$ cat src/rtl/coprocessor0_if.sv
// Write-back to CP0 bus type and the CP0 port bundle: the WB side drives the
// commit bus, interrupt lines and fault address; CP0 returns read data and redirect state.
package coprocessor0_params;
  typedef struct packed {
    logic [4:0]  address_register;
    logic [2:0]  address_select;
    logic        write_enabled;
    logic [31:0] write_data;
    logic        exception_valid;
    logic [31:0] exception_address;
    logic        eret_flush;
    logic        in_delay_slot;
    logic [4:0]  exception_code;
  } WBToCP0Data;
endpackage

interface coprocessor0_if;
  import coprocessor0_params::*;

  WBToCP0Data  wb_to_cp0_data_bus;
  logic [31:0] bad_virtual_address;
  logic [5:0]  hardware_interrupt;
  logic [31:0] cp0_read_data;
  logic [31:0] exception_program_count;
  logic [31:0] exception_entry;
  logic        interrupt_pending;

  modport master (
    output wb_to_cp0_data_bus, bad_virtual_address, hardware_interrupt,
    input  cp0_read_data, exception_program_count, exception_entry, interrupt_pending
  );

  modport slave (
    input  wb_to_cp0_data_bus, bad_virtual_address, hardware_interrupt,
    output cp0_read_data, exception_program_count, exception_entry, interrupt_pending
  );
endinterface

$ cat src/rtl/coprocessor0.sv
// MIPS CP0: BadVAddr, Status, Cause, EPC, plus Count/Compare timer when CP0_TIMER_EN is defined.
// Commits MTC0/exception/ERET from write-back and serves MFC0 reads combinationally.
module coprocessor0 #(
  parameter logic [31:0] EXCEPTION_ENTRY = 32'hBFC0_0380
) (
  input logic              clock,
  input logic              reset,
  coprocessor0_if.slave    bus
);
  import coprocessor0_params::*;

  localparam logic [7:0] AddrBadVAddr = {5'd8, 3'd0};
  localparam logic [7:0] AddrCount    = {5'd9, 3'd0};
  localparam logic [7:0] AddrCompare  = {5'd11, 3'd0};
  localparam logic [7:0] AddrStatus   = {5'd12, 3'd0};
  localparam logic [7:0] AddrCause    = {5'd13, 3'd0};
  localparam logic [7:0] AddrEpc      = {5'd14, 3'd0};

  WBToCP0Data wb;
  logic [7:0] addr;
  logic       exc;
  logic       mtc0;
  logic       eret;

  assign wb   = bus.wb_to_cp0_data_bus;
  assign addr = {wb.address_register, wb.address_select};
  assign exc  = wb.exception_valid;
  assign mtc0 = wb.write_enabled & ~exc;
  assign eret = wb.eret_flush & ~exc;

  logic [31:0] bad_vaddr_q, bad_vaddr_d;
  logic [31:0] epc_q, epc_d;
  logic [7:0]  im_q, im_d;
  logic        exl_q, exl_d;
  logic        ie_q, ie_d;
  logic        bd_q, bd_d;
  logic [4:0]  exc_code_q, exc_code_d;
  logic [5:0]  ip_hw_q, ip_hw_d;
  logic [1:0]  ip_sw_q, ip_sw_d;
  logic        ti;

`ifdef CP0_TIMER_EN
  logic [31:0] count_q, count_d;
  logic [31:0] compare_q, compare_d;
  logic        tick_q, tick_d;
  logic        ti_q, ti_d;
  logic        count_wr, compare_wr;

  assign ti         = ti_q;
  assign count_wr   = mtc0 && (addr == AddrCount);
  assign compare_wr = mtc0 && (addr == AddrCompare);

  always_comb begin
    tick_d    = ~tick_q;
    compare_d = compare_wr ? wb.write_data : compare_q;
    // A Count write takes precedence over the half-rate increment.
    if (count_wr)    count_d = wb.write_data;
    else if (tick_q) count_d = count_q + 32'd1;
    else             count_d = count_q;
    if (compare_wr)                  ti_d = 1'b0;
    else if (count_q == compare_q)   ti_d = 1'b1;
    else                             ti_d = ti_q;
  end

  always_ff @(posedge clock) begin
    if (!reset) begin
      count_q   <= '0;
      compare_q <= '0;
      tick_q    <= 1'b0;
      ti_q      <= 1'b0;
    end else begin
      count_q   <= count_d;
      compare_q <= compare_d;
      tick_q    <= tick_d;
      ti_q      <= ti_d;
    end
  end
`else
  assign ti = 1'b0;
`endif

  always_comb begin
    bad_vaddr_d = bad_vaddr_q;
    epc_d       = epc_q;
    im_d        = im_q;
    exl_d       = exl_q;
    ie_d        = ie_q;
    bd_d        = bd_q;
    exc_code_d  = exc_code_q;
    ip_sw_d     = ip_sw_q;
    ip_hw_d     = {bus.hardware_interrupt[5] | ti, bus.hardware_interrupt[4:0]};
    if (exc) begin
      exc_code_d = wb.exception_code;
      // Nested exceptions keep the original return point.
      if (!exl_q) begin
        epc_d = wb.in_delay_slot ? wb.exception_address - 32'd4 : wb.exception_address;
        bd_d  = wb.in_delay_slot;
      end
      exl_d = 1'b1;
      if (wb.exception_code == 5'd4 || wb.exception_code == 5'd5) begin
        bad_vaddr_d = bus.bad_virtual_address;
      end
    end else begin
      if (eret) exl_d = 1'b0;
      // Applied after ERET so an MTC0 to Status.EXL in the same cycle wins.
      if (mtc0) begin
        case (addr)
          AddrStatus: begin
            im_d  = wb.write_data[15:8];
            exl_d = wb.write_data[1];
            ie_d  = wb.write_data[0];
          end
          AddrCause: ip_sw_d = wb.write_data[9:8];
          AddrEpc:   epc_d   = wb.write_data;
          default: ;
        endcase
      end
    end
  end

  always_ff @(posedge clock) begin
    if (!reset) begin
      bad_vaddr_q <= '0;
      epc_q       <= '0;
      im_q        <= '0;
      exl_q       <= 1'b0;
      ie_q        <= 1'b0;
      bd_q        <= 1'b0;
      exc_code_q  <= '0;
      ip_hw_q     <= '0;
      ip_sw_q     <= '0;
    end else begin
      bad_vaddr_q <= bad_vaddr_d;
      epc_q       <= epc_d;
      im_q        <= im_d;
      exl_q       <= exl_d;
      ie_q        <= ie_d;
      bd_q        <= bd_d;
      exc_code_q  <= exc_code_d;
      ip_hw_q     <= ip_hw_d;
      ip_sw_q     <= ip_sw_d;
    end
  end

  logic [31:0] status_word;
  logic [31:0] cause_word;

  assign status_word = {9'b0, 1'b1, 6'b0, im_q, 6'b0, exl_q, ie_q};
  assign cause_word  = {bd_q, ti, 14'b0, ip_hw_q, ip_sw_q, 1'b0, exc_code_q, 2'b0};

  always_comb begin
    bus.cp0_read_data = '0;
    case (addr)
      AddrBadVAddr: bus.cp0_read_data = bad_vaddr_q;
`ifdef CP0_TIMER_EN
      AddrCount:    bus.cp0_read_data = count_q;
      AddrCompare:  bus.cp0_read_data = compare_q;
`endif
      AddrStatus:   bus.cp0_read_data = status_word;
      AddrCause:    bus.cp0_read_data = cause_word;
      AddrEpc:      bus.cp0_read_data = epc_q;
      default:      bus.cp0_read_data = '0;
    endcase
  end

  assign bus.exception_program_count = epc_q;
  assign bus.exception_entry         = EXCEPTION_ENTRY;
  assign bus.interrupt_pending       = (|({ip_hw_q, ip_sw_q} & im_q)) & ie_q & ~exl_q;

endmodule

$ cat src/flat_wrapper.sv
// flat-port wrapper written by rule: the top's interface ports become plain ports
module coprocessor0_flat import coprocessor0_params::*;
#(
  parameter logic [31:0] EXCEPTION_ENTRY = 32'hBFC0_0380
)
  (clock, reset, bus_wb_to_cp0_data_bus, bus_bad_virtual_address, bus_hardware_interrupt, bus_cp0_read_data, bus_exception_program_count, bus_exception_entry, bus_interrupt_pending);
  coprocessor0_if bus_i ();
  input logic clock;
  input logic reset;
  input wire logic [$bits(bus_i.wb_to_cp0_data_bus)-1:0] bus_wb_to_cp0_data_bus;
  input wire logic [$bits(bus_i.bad_virtual_address)-1:0] bus_bad_virtual_address;
  input wire logic [$bits(bus_i.hardware_interrupt)-1:0] bus_hardware_interrupt;
  output wire logic [$bits(bus_i.cp0_read_data)-1:0] bus_cp0_read_data;
  output wire logic [$bits(bus_i.exception_program_count)-1:0] bus_exception_program_count;
  output wire logic [$bits(bus_i.exception_entry)-1:0] bus_exception_entry;
  output wire logic [$bits(bus_i.interrupt_pending)-1:0] bus_interrupt_pending;
  assign bus_i.wb_to_cp0_data_bus = bus_wb_to_cp0_data_bus;
  assign bus_i.bad_virtual_address = bus_bad_virtual_address;
  assign bus_i.hardware_interrupt = bus_hardware_interrupt;
  assign bus_cp0_read_data = bus_i.cp0_read_data;
  assign bus_exception_program_count = bus_i.exception_program_count;
  assign bus_exception_entry = bus_i.exception_entry;
  assign bus_interrupt_pending = bus_i.interrupt_pending;
  coprocessor0 #(.EXCEPTION_ENTRY(EXCEPTION_ENTRY)) u_core (.clock(clock), .reset(reset), .bus(bus_i));
endmodule
$ cat config.mk
export PLATFORM = ihp-sg13g2
export DESIGN_NAME = coprocessor0_flat
export DESIGN_NICKNAME = d
export VERILOG_FILES = /design/src/rtl/coprocessor0_if.sv /design/src/rtl/coprocessor0.sv /design/src/flat_wrapper.sv
export SDC_FILE = /design/constraint.sdc
export NUM_CORES = 1
export LEC_CHECK = 0
export BUFFER_PORTS_ARGS = -buffer_cell sg13g2_buf_2
export CAP_MARGIN = 15
export CORE_MARGIN = 25
export CORE_UTILIZATION = 30
export DETAILED_ROUTE_END_ITERATION = 8
export PLACE_DENSITY = 0.56
export SLEW_MARGIN = 0
export SYNTH_ARGS = -nofsm -noshare
export SYNTH_HDL_FRONTEND = slang
export SYNTH_SLANG_ARGS = --single-unit
$ cat constraint.sdc
create_clock -name clock -period 1.8 [get_ports clock]
set_input_delay 0.27 -clock clock [delete_from_list [all_inputs] [get_ports clock]]
set_output_delay 0.27 -clock clock [all_outputs]
set_load 0.005 [all_outputs]
Word level (Yosys, flattened, before mapping). Cells that the tools add are included.

Bits in registers: 88. Bits in latches: 0. Bits in writable memories: 0. Bits in read-only memories: 0. Input port bits: 121. Output and inout bits: 97. Logic and storage cells: 43. Memories kept: 0.

$add $sub $neg: 1. $mul: 0. Div/mod/pow operators: 0. Magnitude comparators: 0. Eq/ne operators: 7. Shift-type cells: 0. Muxes and demuxes: 10. Bitwise gates (word level): 7. Reductions and logical operators: 9.

Operators by type and width (count): $mux W32 (5); $pmux W32 S4 (1); $eq A8 B7 Y1 const B (4); $sub A32 B3 Y32 const B (1); $eq A5 B3 Y1 const B (2); $reduce_and A3 Y1 (3); $and A8 B8 Y8 (1); $reduce_or A8 Y1 (1); $and A1 B1 Y1 (4); $mux W1 (4); $reduce_and A2 Y1 (2); $reduce_bool A2 Y1 (2); $ne A2 B2 Y1 const B (1); $not A1 Y1 (2); $logic_or A1 B1 Y1 (1).

Depth between registers and ports, before layout. Gate-level depths: netlist of run 1.

Depth after elaboration: 6. Gate-level depth with buffers: 10. Gate-level depth less buffers: 6.

Least setup slack after synthesis of run 1. No wires, ideal clock.

Path kind: input to output. Start point: in bus_wb_to_cp0_data_bus[73]. End point: out bus_cp0_read_data[6]. Arrival time: 1.069 ns. Data required time: 1.530 ns. Slack: 0.461 ns. Stages: 6. Path buffers: 2. Path through: or4_1 > buf_1 > nor3_2 > buf_1 > a22oi_1 > nand2_1.

Longest elaborated chain between the ends: 2. Elaborated cells between the ends (all ways): 5. Those cells by class: 4 x eq/ne; 1 x mux.

RTL lines: from (decl) (line flat_wrapper.sv:10) `input wire logic [$bits(bus_i.wb_to_cp0_data_bus)-1:0] bus_wb_to_cp0_data_bus;`; $eq A8 B7 Y1 (line coprocessor0.sv:153) `case (addr)`; $pmux W32 S4 * (line coprocessor0.sv:153); to (decl) (line flat_wrapper.sv:13) `output wire logic [$bits(bus_i.cp0_read_data)-1:0] bus_cp0_read_data;`.

Mark *: on every way between the ends. The rest lies on a longest branch, timed or not.

Worst setup path in the final report of run 1.
Start point: in bus_wb_to_cp0_data_bus[75]. End point: out bus_cp0_read_data[26].

The elaborated chain is that of the path after synthesis.

==> flow_summary_export.csv, run 1 <==
group,metric,value,unit
clock_network,cts_buffer_depth,2,
power_and_ir_drop,p_leak,1170,nW
die,rows,46,
power_and_ir_drop,pwr_density_cell,403,nW/um^2
final_layout,nNetsFinal,1085,
final_layout,antenna_cells,0,
power_and_ir_drop,switchingPower,0.000902,W
setup_path,required,1530,ps
setup_path,cp-endpoint,"bus_cp0_read_data[26]",
synthesis,ys_ff_latch,88,
placement,routabilityCongestion,0.571,
detailed_routing,avgViaCountPerCell,5.36,
setup_path,critical_path_class,"primary input to primary output",
setup_path,critPathMaxStageDelay,210,ps
final_layout,drive_gt1_share,24.3,%
clock_network,cts_root_buf,"buf_8",
die,dieArea,51900,um^2
sta,slew_violations,0,
placement,dp_slack,157,ps
setup_path,path_max_fanout,8,
final_layout,final_common_cell,"buf_2",
job,drv_cap,0,
die,io_pins,218,
setup_path,r2r_end,"u_core.bus.exception_program_count[8]",
setup_path,start_kind,"primary input",
global_route,antenna_found_initial,0,
clock_network,cts_tree,"built",
synthesis,yosysUniqueCellTypes,35,
clock_network,cts-hold-fix-buffers,0,
setup_path,worst-path-stages,9,
global_route,grtUsagemetal3,12.2,%
setup_path,worstRegToRegCells,6,
status,status,"finished, violations left",
setup_path,crit_start,"bus_wb_to_cp0_data_bus[75]",
sta,setup_viol,0,
global_route,grt_max_degree,17,
sta,worst_pin_slew,334,ps
sta,setup_ws,167,ps
global_route,globalRoutemetal2Util,18.8,%
detailed_routing,route.detailed.drc,0,
sta,finalCritPeriodShare,90.7,%
setup_path,end_kind,"primary output",
synthesis,synth_area,9490,um^2
global_route,grt_pass1_wl,42.2,mm
global_route,grt.overflow.total,0,
synthesis,syn_inst,651,
die,die_h,228,um
power_and_ir_drop,p_int,0.00425,W
setup_path,r2r_slack,570,ps
clock_network,cts_resized,0,
power_and_ir_drop,clkPwrFrac,38.7,%
sta,worst_hold_slack,115,ps
detailed_routing,first_iter_violations,273,
final_layout,mostFrequentLayoutCells,"buf_2 (202), nand2_1 (106), tiehi (100), dfrbpq_1 (88), a21oi_1 (72)",
setup_path,crit_arrival,1360,ps
status,violations,"max-fanout violations",
sta,drv_fanout,1,
sta,finalHoldViolations,0,
hold_path,hold_class,"primary input to flip-flop",
global_route,grt_pass1_vias,5487,
setup_path,cpMostUsedCell,"buf_2",
sta,fin_skew,7.76,ps
detailed_routing,firstDrtPassIters,4,
clock_network,clock_latency,310,ps
synthesis,syn_area_per_cell,14.6,um^2
placement,portBuffers,185,
power_and_ir_drop,switching_share,17.5,%
setup_path,crit_chain,"buf_2 -> nand2b_2 -> nor4_1 -> buf_2 -> buf_1 -> buf_1 -> a22oi_1 -> inv_1 -> buf_2",
setup_path,r2r-start,"u_core.exl_q",
detailed_routing,wl_per_cell,30.5,um
final_layout,fin_cells,970,
power_and_ir_drop,ir_drop,14.0,mV
sta,max_freq,612,MHz
setup_path,crit_family,"buffers and inverters",
detailed_routing,ant_nets,0,
global_route,grtUsagemetal4,0.144,%
sta,rsz0062_at_grt,"no",
clock_network,clk_pin_slew,30,ps
detailed_routing,wl,29.6,mm
detailed_routing,vias,5195,
die,die_x,228,um
global_route,grt.total_usage,7.60,%
setup_path,slowest_stage,"buf_1",
placement,dp_hpwl,25.0,mm
setup_path,cp_num_buf_inv,6,
global_route,top_usage_layer,"Metal2",
sta,setup-tns-final,0,ps
final_layout,area_delta_synth_final,34.7,%
sta,relSlewSlack,86.7,%
clock_network,cts_buffers,17,
synthesis,ys.warnings.count,1,
clock_network,cts-htree-levels,4,
sta,min_period,1630,ps
clock_network,postCtsSetupRepairBufs,0,
synthesis,yosysSeqAreaShare,45.5,%
power_and_ir_drop,p_comb_share,7.5,%
power_and_ir_drop,power_frac_seq,53.8,%
die,taps,0,
placement,place_inst,945,
clock_network,cts_sinks,88,
synthesis,ys.flop_type,"dfrbpq_1",
die,coreArea,30800,um^2
die,start_util,30.8,%
flip-flops by register name, indices dropped and copies added, names as in the netlist:
register,count
u_core.im_q,8
u_core.bus.exception_program_count,32
u_core.bad_vaddr_q,32
u_core.ip_sw_q,2
u_core.ip_hw_q,6
u_core.bd_q,1
u_core.exl_q,1
u_core.ie_q,1
u_core.exc_code_q,5
synthesized netlist by cell type, types with 12 or more instances:
cell type / count / area share (%)
a21oi_1: 72 / 6.9
a22oi_1: 43 / 4.9
buf_1: 72 / 5.5
dfrbpq_1: 88 / 45
inv_1: 20 / 1.1
nand2_1: 106 / 8.1
nand2b_1: 39 / 3.7
nand3_1: 29 / 2.8
nor2_1: 20 / 1.5
o21ai_1: 28 / 2.7
xnor2_1: 12 / 1.8
per-layer routing:
| layer | routed length (um) | share of wire, % |
|---|---|---|
| Metal4 | 694 | 2.3 |
| Metal3 | 13100 | 44 |
| Metal2 | 15800 | 53 |
| Metal5 | 0 | 0 |
worst reg2reg max path, stage delays in order, from the launching register on:
cell      delay, ps
dfrbpq_1        270
nor2_1          140
a21o_1          220
buf_2           200
o21ai_1          70
a21o_1          120
a21oi_1          80
how the worst min path moves through the flow:
| stage | startpoint | end | slack [ps] | cells after the start |
|---|---|---|---|---|
| final | bus_hardware_interrupt[4] | u_core.ip_hw_q[4] | 120 | 2 |
| after CTS | bus_hardware_interrupt[4] | u_core.ip_hw_q[4] | 90 | 2 |
| after floorplan | u_core.bd_q | u_core.bd_q | 280 | 2 |
| after detailed placement | u_core.bd_q | u_core.bd_q | 300 | 2 |
| after global placement | u_core.bad_vaddr_q[18] | u_core.bad_vaddr_q[18] | 290 | 2 |
| after global routing | bus_hardware_interrupt[5] | u_core.ip_hw_q[5] | 70 | 2 |
power by group through the flow:
stage	combinational, W	clock (W)	sequential (W)
after global placement	0.000383	0	0.00280
after floorplan	0.000194	0	0.00278
after CTS	0.000387	0.00203	0.00277
after global routing	0.000437	0.00211	0.00278
final	0.000389	0.00199	0.00277
after detailed placement	0.000385	0	0.00280
cells by family after synthesis:
logic type             Yosys count  synth area share, %
flip-flops                      88                 45.5
AND/OR/NAND/NOR                267                 24.9
XOR/XNOR                        23                 3.52
other                            2                0.153
buffers and inverters          105                 8.05
AO/OA/AOI/OAI                  163                 17.4
multiplexers                     3                0.574
through the flow:
step	utilization [%]	total power (W)	area, um^2
after detailed placement	38.9	0.00318	12000
after global placement	38.9	0.00318	12000
after CTS	41.5	0.00519	12800
after global routing	41.5	0.00533	12800
after floorplan	-	0.00298	10300
final	41.5	0.00515	12800
cell type report:
| cell class | instances | area, um^2 |
|---|---|---|
| Multi-Input combinational cell | 456 | 4400 |
| Tie cell | 120 | 871 |
| Fill cell | 2000 | 18000 |
| Sequential cell | 88 | 4310 |
| Clock inverter | 8 | 43.5 |
| Inverter | 21 | 116 |
| Timing Repair Buffer | 260 | 2290 |
| Clock buffer | 17 | 749 |
Power figures use the tool's default switching activity.
==> run 2, diff against run 1 <==
Clock period 1.8 ns to 1.6 ns, I/O delays scaled along.
==> flow_summary_export.csv, run 2 (same netlist as run 1, synthesis figures left out) <==
group,metric,value,unit
clock_network,cts_buffers,17,
detailed_routing,first_iter_violations,276,
power_and_ir_drop,p_leak,1160,nW
hold_path,hold_class,"primary input to flip-flop",
detailed_routing,wl_metal3,13.1,mm
placement,dp_slack,77.3,ps
detailed_routing,ant_nets,0,
setup_path,r2r-start,"u_core.exl_q",
sta,min_period,1480,ps
die,io_pins,218,
final_layout,drive_gt1_share,24.6,%
setup_path,worstRegToRegCells,6,
power_and_ir_drop,ir_drop,5.75,mV
final_layout,final_common_cell,"buf_2",
die,rows,46,
final_layout,antenna_cells,0,
setup_path,r2r_slack,510,ps
clock_network,clk_pin_slew,30,ps
setup_path,crit_arrival,1240,ps
setup_path,end_kind,"primary output",
detailed_routing,metal2Wirelength,16.3,mm
sta,rsz0062_at_grt,"no",
detailed_routing,wl,29.8,mm
placement,dp_hpwl,25.1,mm
sta,relSlewSlack,89.3,%
die,start_util,30.8,%
clock_network,clock_latency,300,ps
sta,max_freq,674,MHz
global_route,grt.total_usage,7.55,%
die,coreArea,30800,um^2
setup_path,crit_start,"bus_wb_to_cp0_data_bus[73]",
clock_network,cts-hold-fix-buffers,0,
sta,setup_viol,0,
hold_path,hold-path-endpoint,"u_core.ip_hw_q[1]",
placement,portBuffers,185,
setup_path,r2r_end,"u_core.bus.exception_program_count[7]",
job,drv_cap,0,
status,status,"finished, violations left",
setup_path,critical_path_class,"primary input to primary output",
detailed_routing,highest_layer,"Metal5",
final_layout,fin_util,42.0,%
setup_path,path_max_fanout,8,
sta,worst_pin_slew,267,ps
setup_path,start_kind,"primary input",
clock_network,cts_sinks,88,
sta,setup_ws,117,ps
hold_path,hold_depth,2,
sta,slew_violations,0,
setup_path,required,1360,ps
clock_network,postCtsSetupRepairBufs,0,
global_route,antenna_found_initial,0,
clock_network,cts_buffer_depth,2,
power_and_ir_drop,pwr_density_cell,449,nW/um^2
sta,fin_skew,2.36,ps
final_layout,finalInstanceArea,12900,um^2
clock_network,cts_root_buf,"buf_8",
final_layout,area_delta_synth_final,36.3,%
status,violations,"max-fanout violations",
die,die_x,228,um
sta,finalHoldViolations,0,
detailed_routing,vias,5203,
detailed_routing,route.detailed.drc,0,
detailed_routing,metal4RoutedLength,444,um
die,dieArea,51900,um^2
final_layout,mostFrequentLayoutCells,"buf_2 (198), nand2_1 (106), tiehi (100), dfrbpq_1 (88), a21oi_1 (72)",
clock_network,cts_resized,0,
detailed_routing,firstDrtPassIters,5,
sta,finalCritPeriodShare,92.7,%
die,taps,0,
detailed_routing,wl_per_cell,30.4,um
placement,routabilityCongestion,0.567,
clock_network,cts_tree,"built",
detailed_routing,avgViaCountPerCell,5.30,
global_route,grt.overflow.total,0,
clock_network,cts-htree-levels,4,
final_layout,nNetsFinal,1096,
global_route,grt_max_degree,17,
sta,setup-tns-final,0,ps
global_route,grt_pass1_wl,42.1,mm
power_and_ir_drop,power.total,0.00580,W
sta,drv_fanout,1,
placement,post_dp_cell_area,12100,um^2
die,die_h,228,um
hold_path,min_from,"bus_hardware_interrupt[1]",
global_route,grt_pass1_vias,5464,
[run 2: worst max-delay path by stage]
stage,cells after the start,slack (ps),end
after floorplan,8,310,u_core.bus.exception_program_count[25]
final,8,120,bus_cp0_read_data[25]
after global placement,9,90,bus_cp0_read_data[24]
after detailed placement,8,80,bus_cp0_read_data[13]
after global routing,8,8,bus_cp0_read_data[27]
after CTS,8,70,bus_cp0_read_data[13]
[run 2: where the power goes]
| part | total, W | switching [W] | internal [W] |
|---|---|---|---|
| clock network | 0.00224 | 0.000723 | 0.00151 |
| registers | 0.00312 | 0.0000410 | 0.00307 |
| logic | 0.000448 | 0.000248 | 0.000200 |
[run 2: stage by stage]
step	hold WS, ps	std cells
floorplan	278	769
global placement	290	956
detailed placement	295	956
CTS	63.5	981
global route	64.7	981
finish	93.3	981
[run 2: critical path: stages]
cell and delay (ps):
buf_2 60, or4_1 270, nor4_2 160, buf_4 180, buf_2 140, a22oi_1 80, inv_1 40, buf_2 80
[run 2: area by class of cell]
cell class,count,area [um^2]
clock buffer,17,749
tie,120,871
timing repair buffer,271,2440
sequential,88,4310
fill,2034,17900
clock inverter,8,43.5
inverter,21,116
multi-input combinational,456,4400
[run 2: routing by layer]
layer   track usage, %  vias to the layer above
Metal3            12.2                       63
Metal4               0                        2
Metal5               0                        -
Metal2            18.7                     2338
Metal1               -                     2800
==> run 3, diff against run 2 <==
Settings changed: CORE_ASPECT_RATIO from default to 1.2, CTS_CLUSTER_DIAMETER from default to 30.
==> flow_summary_export.csv, run 3 (same netlist as run 1, synthesis figures left out) <==
group,metric,value,unit
setup_path,end_kind,"primary output",
setup_path,crit_family,"buffers and inverters",
detailed_routing,wl_per_cell,30.4,um
setup_path,crit_chain,"buf_2 -> or4_1 -> nor4_2 -> buf_2 -> buf_4 -> a22oi_1 -> inv_1 -> buf_2",
detailed_routing,first_iter_violations,322,
power_and_ir_drop,p_int,0.00479,W
power_and_ir_drop,p_comb_share,7.8,%
sta,fin_skew,18.8,ps
power_and_ir_drop,pwr_density_cell,450,nW/um^2
final_layout,area_delta_synth_final,36.4,%
sta,min_period,1490,ps
detailed_routing,ant_nets,0,
sta,max_freq,669,MHz
final_layout,antenna_cells,0,
clock_network,cts-htree-levels,4,
sta,setup_ws,105,ps
clock_network,clock_latency,310,ps
sta,finalHoldViolations,0,
power_and_ir_drop,p_leak,1190,nW
setup_path,critical_path_class,"primary input to primary output",
global_route,grt.total_usage,7.64,%
final_layout,drive_gt1_share,24.3,%
sta,drv_fanout,1,
clock_network,cts_root_buf,"buf_8",
power_and_ir_drop,clkPwrFrac,38.6,%
die,coreArea,31200,um^2
global_route,globalRoutemetal2Util,19.6,%
final_layout,fin_util,41.5,%
setup_path,cp_num_buf_inv,5,
sta,finalCritPeriodShare,93.4,%
placement,dp_slack,50.3,ps
global_route,grtUsagemetal4,0,%
global_route,antenna_found_initial,0,
power_and_ir_drop,ir_drop,10.7,mV
sta,rsz0062_at_grt,"no",
clock_network,cts-hold-fix-buffers,0,
detailed_routing,metal4RoutedLength,647,um
final_layout,mostFrequentLayoutCells,"buf_2 (198), nand2_1 (106), tiehi (100), dfrbpq_1 (88), a21oi_1 (72)",
die,die_h,245,um
hold_path,hold_class,"primary input to flip-flop",
detailed_routing,avgViaCountPerCell,5.30,
die,taps,0,
status,violations,"max-fanout violations",
final_layout,nNetsFinal,1099,
clock_network,clk_pin_slew,30,ps
clock_network,postCtsSetupRepairBufs,0,
power_and_ir_drop,switchingPower,0.00102,W
setup_path,required,1360,ps
die,die_x,212,um
detailed_routing,route.detailed.drc,0,
setup_path,critPathMaxStageDelay,270,ps
final_layout,fin_cells,984,
die,start_util,30.4,%
clock_network,cts_tree,"built",
sta,slew_violations,0,
setup_path,start_kind,"primary input",
sta,worst_pin_slew,268,ps
clock_network,cts_resized,0,
sta,setup_viol,0,
power_and_ir_drop,power_frac_seq,53.6,%
global_route,grt_pass1_wl,42.6,mm
setup_path,path_max_fanout,8,
placement,routabilityCongestion,0.554,
die,io_pins,218,
global_route,grt_max_degree,17,
global_route,top_usage_layer,"Metal2",
status,status,"finished, violations left",
detailed_routing,vias,5219,
job,drv_cap,0,
placement,place_inst,959,
global_route,grt_pass1_vias,5528,
setup_path,cpMostUsedCell,"buf_2",
detailed_routing,metal2Wirelength,16.2,mm
detailed_routing,wl,29.9,mm
placement,dp_hpwl,25.5,mm
final_layout,final.fill_count,2062,
setup_path,crit_arrival,1250,ps
clock_network,cts_buffer_depth,2,
placement,portBuffers,185,
global_route,grtUsagemetal3,11.9,%
power_and_ir_drop,switching_share,17.6,%
clock_network,cts_buffers,17,
clock_network,cts_sinks,88,
detailed_routing,wl_metal3,13.1,mm
sta,setup-tns-final,0,ps
detailed_routing,firstDrtPassIters,5,
die,dieArea,52000,um^2
sta,relSlewSlack,89.3,%
setup_path,slowest_stage,"or4_1",
global_route,grt.overflow.total,0,
final_layout,final_common_cell,"buf_2",
die,rows,51,
-- run 3: cell types whose count changed in the layout (fill, tap and decap cells not counted), sizes merged --
cell / before / now
buf: 288 / 291
-- run 3: path summary, 6_finish.rpt --
| path | slack, ps | to | from | depth (start not counted) |
|---|---|---|---|---|
| min | 80 | u_core.ip_hw_q[3] | bus_hardware_interrupt[3] | 2 |
| max | 110 | bus_cp0_read_data[20] | bus_wb_to_cp0_data_bus[73] | 8 |
| max reg2reg | 450 | u_core.bus.exception_program_count[15] | u_core.exl_q | 6 |
| min reg2reg | 300 | u_core.bd_q | u_core.bd_q | 2 |
-- run 3: power groups by stage --
stage / Sequential, W / Combinational (W) / Clock [W]
floorplan: 0.00313 / 0.000219 / 0
global placement: 0.00315 / 0.000446 / 0
detailed placement: 0.00315 / 0.000450 / 0
CTS: 0.00312 / 0.000452 / 0.00228
global route: 0.00313 / 0.000512 / 0.00238
finish: 0.00312 / 0.000456 / 0.00224
-- run 3: final cells by class --
class                   count  area [um^2]  share of cell area [%]
repair buffers            274         2450                    18.9
clock inverters             8         43.5                   0.337
flip-flops and latches     88         4310                    33.3
tie cells                 120          871                    6.73
clock buffers              17          749                    5.79
inverters                  21          116                   0.898
multi-input cells         456         4400                    34.0
-- run 3: per-stage QoR --
step | hold slack (ps) | instance area [um^2] | power (W)
floorplan | 278 | 10300 | 0.00335
global placement | 290 | 12100 | 0.00359
detailed placement | 297 | 12100 | 0.00360
CTS | 66.3 | 12900 | 0.00585
global route | 24.2 | 12900 | 0.00602
finish | 77.0 | 12900 | 0.00582
-- run 3: worst reg2reg max path: stages (launching register included) --
cell and delay [ps]:
dfrbpq_1 300, nor2_1 100, a21oi_1 150, buf_4 170, buf_1 140, nand3_1 110, o21ai_1 50
-- run 3: metal layers --
metal	vias to the layer above	share of wire, %
Metal5	-	0
Metal4	2	2.2
Metal3	72	44
Metal2	2338	54
Metal1	2807	-
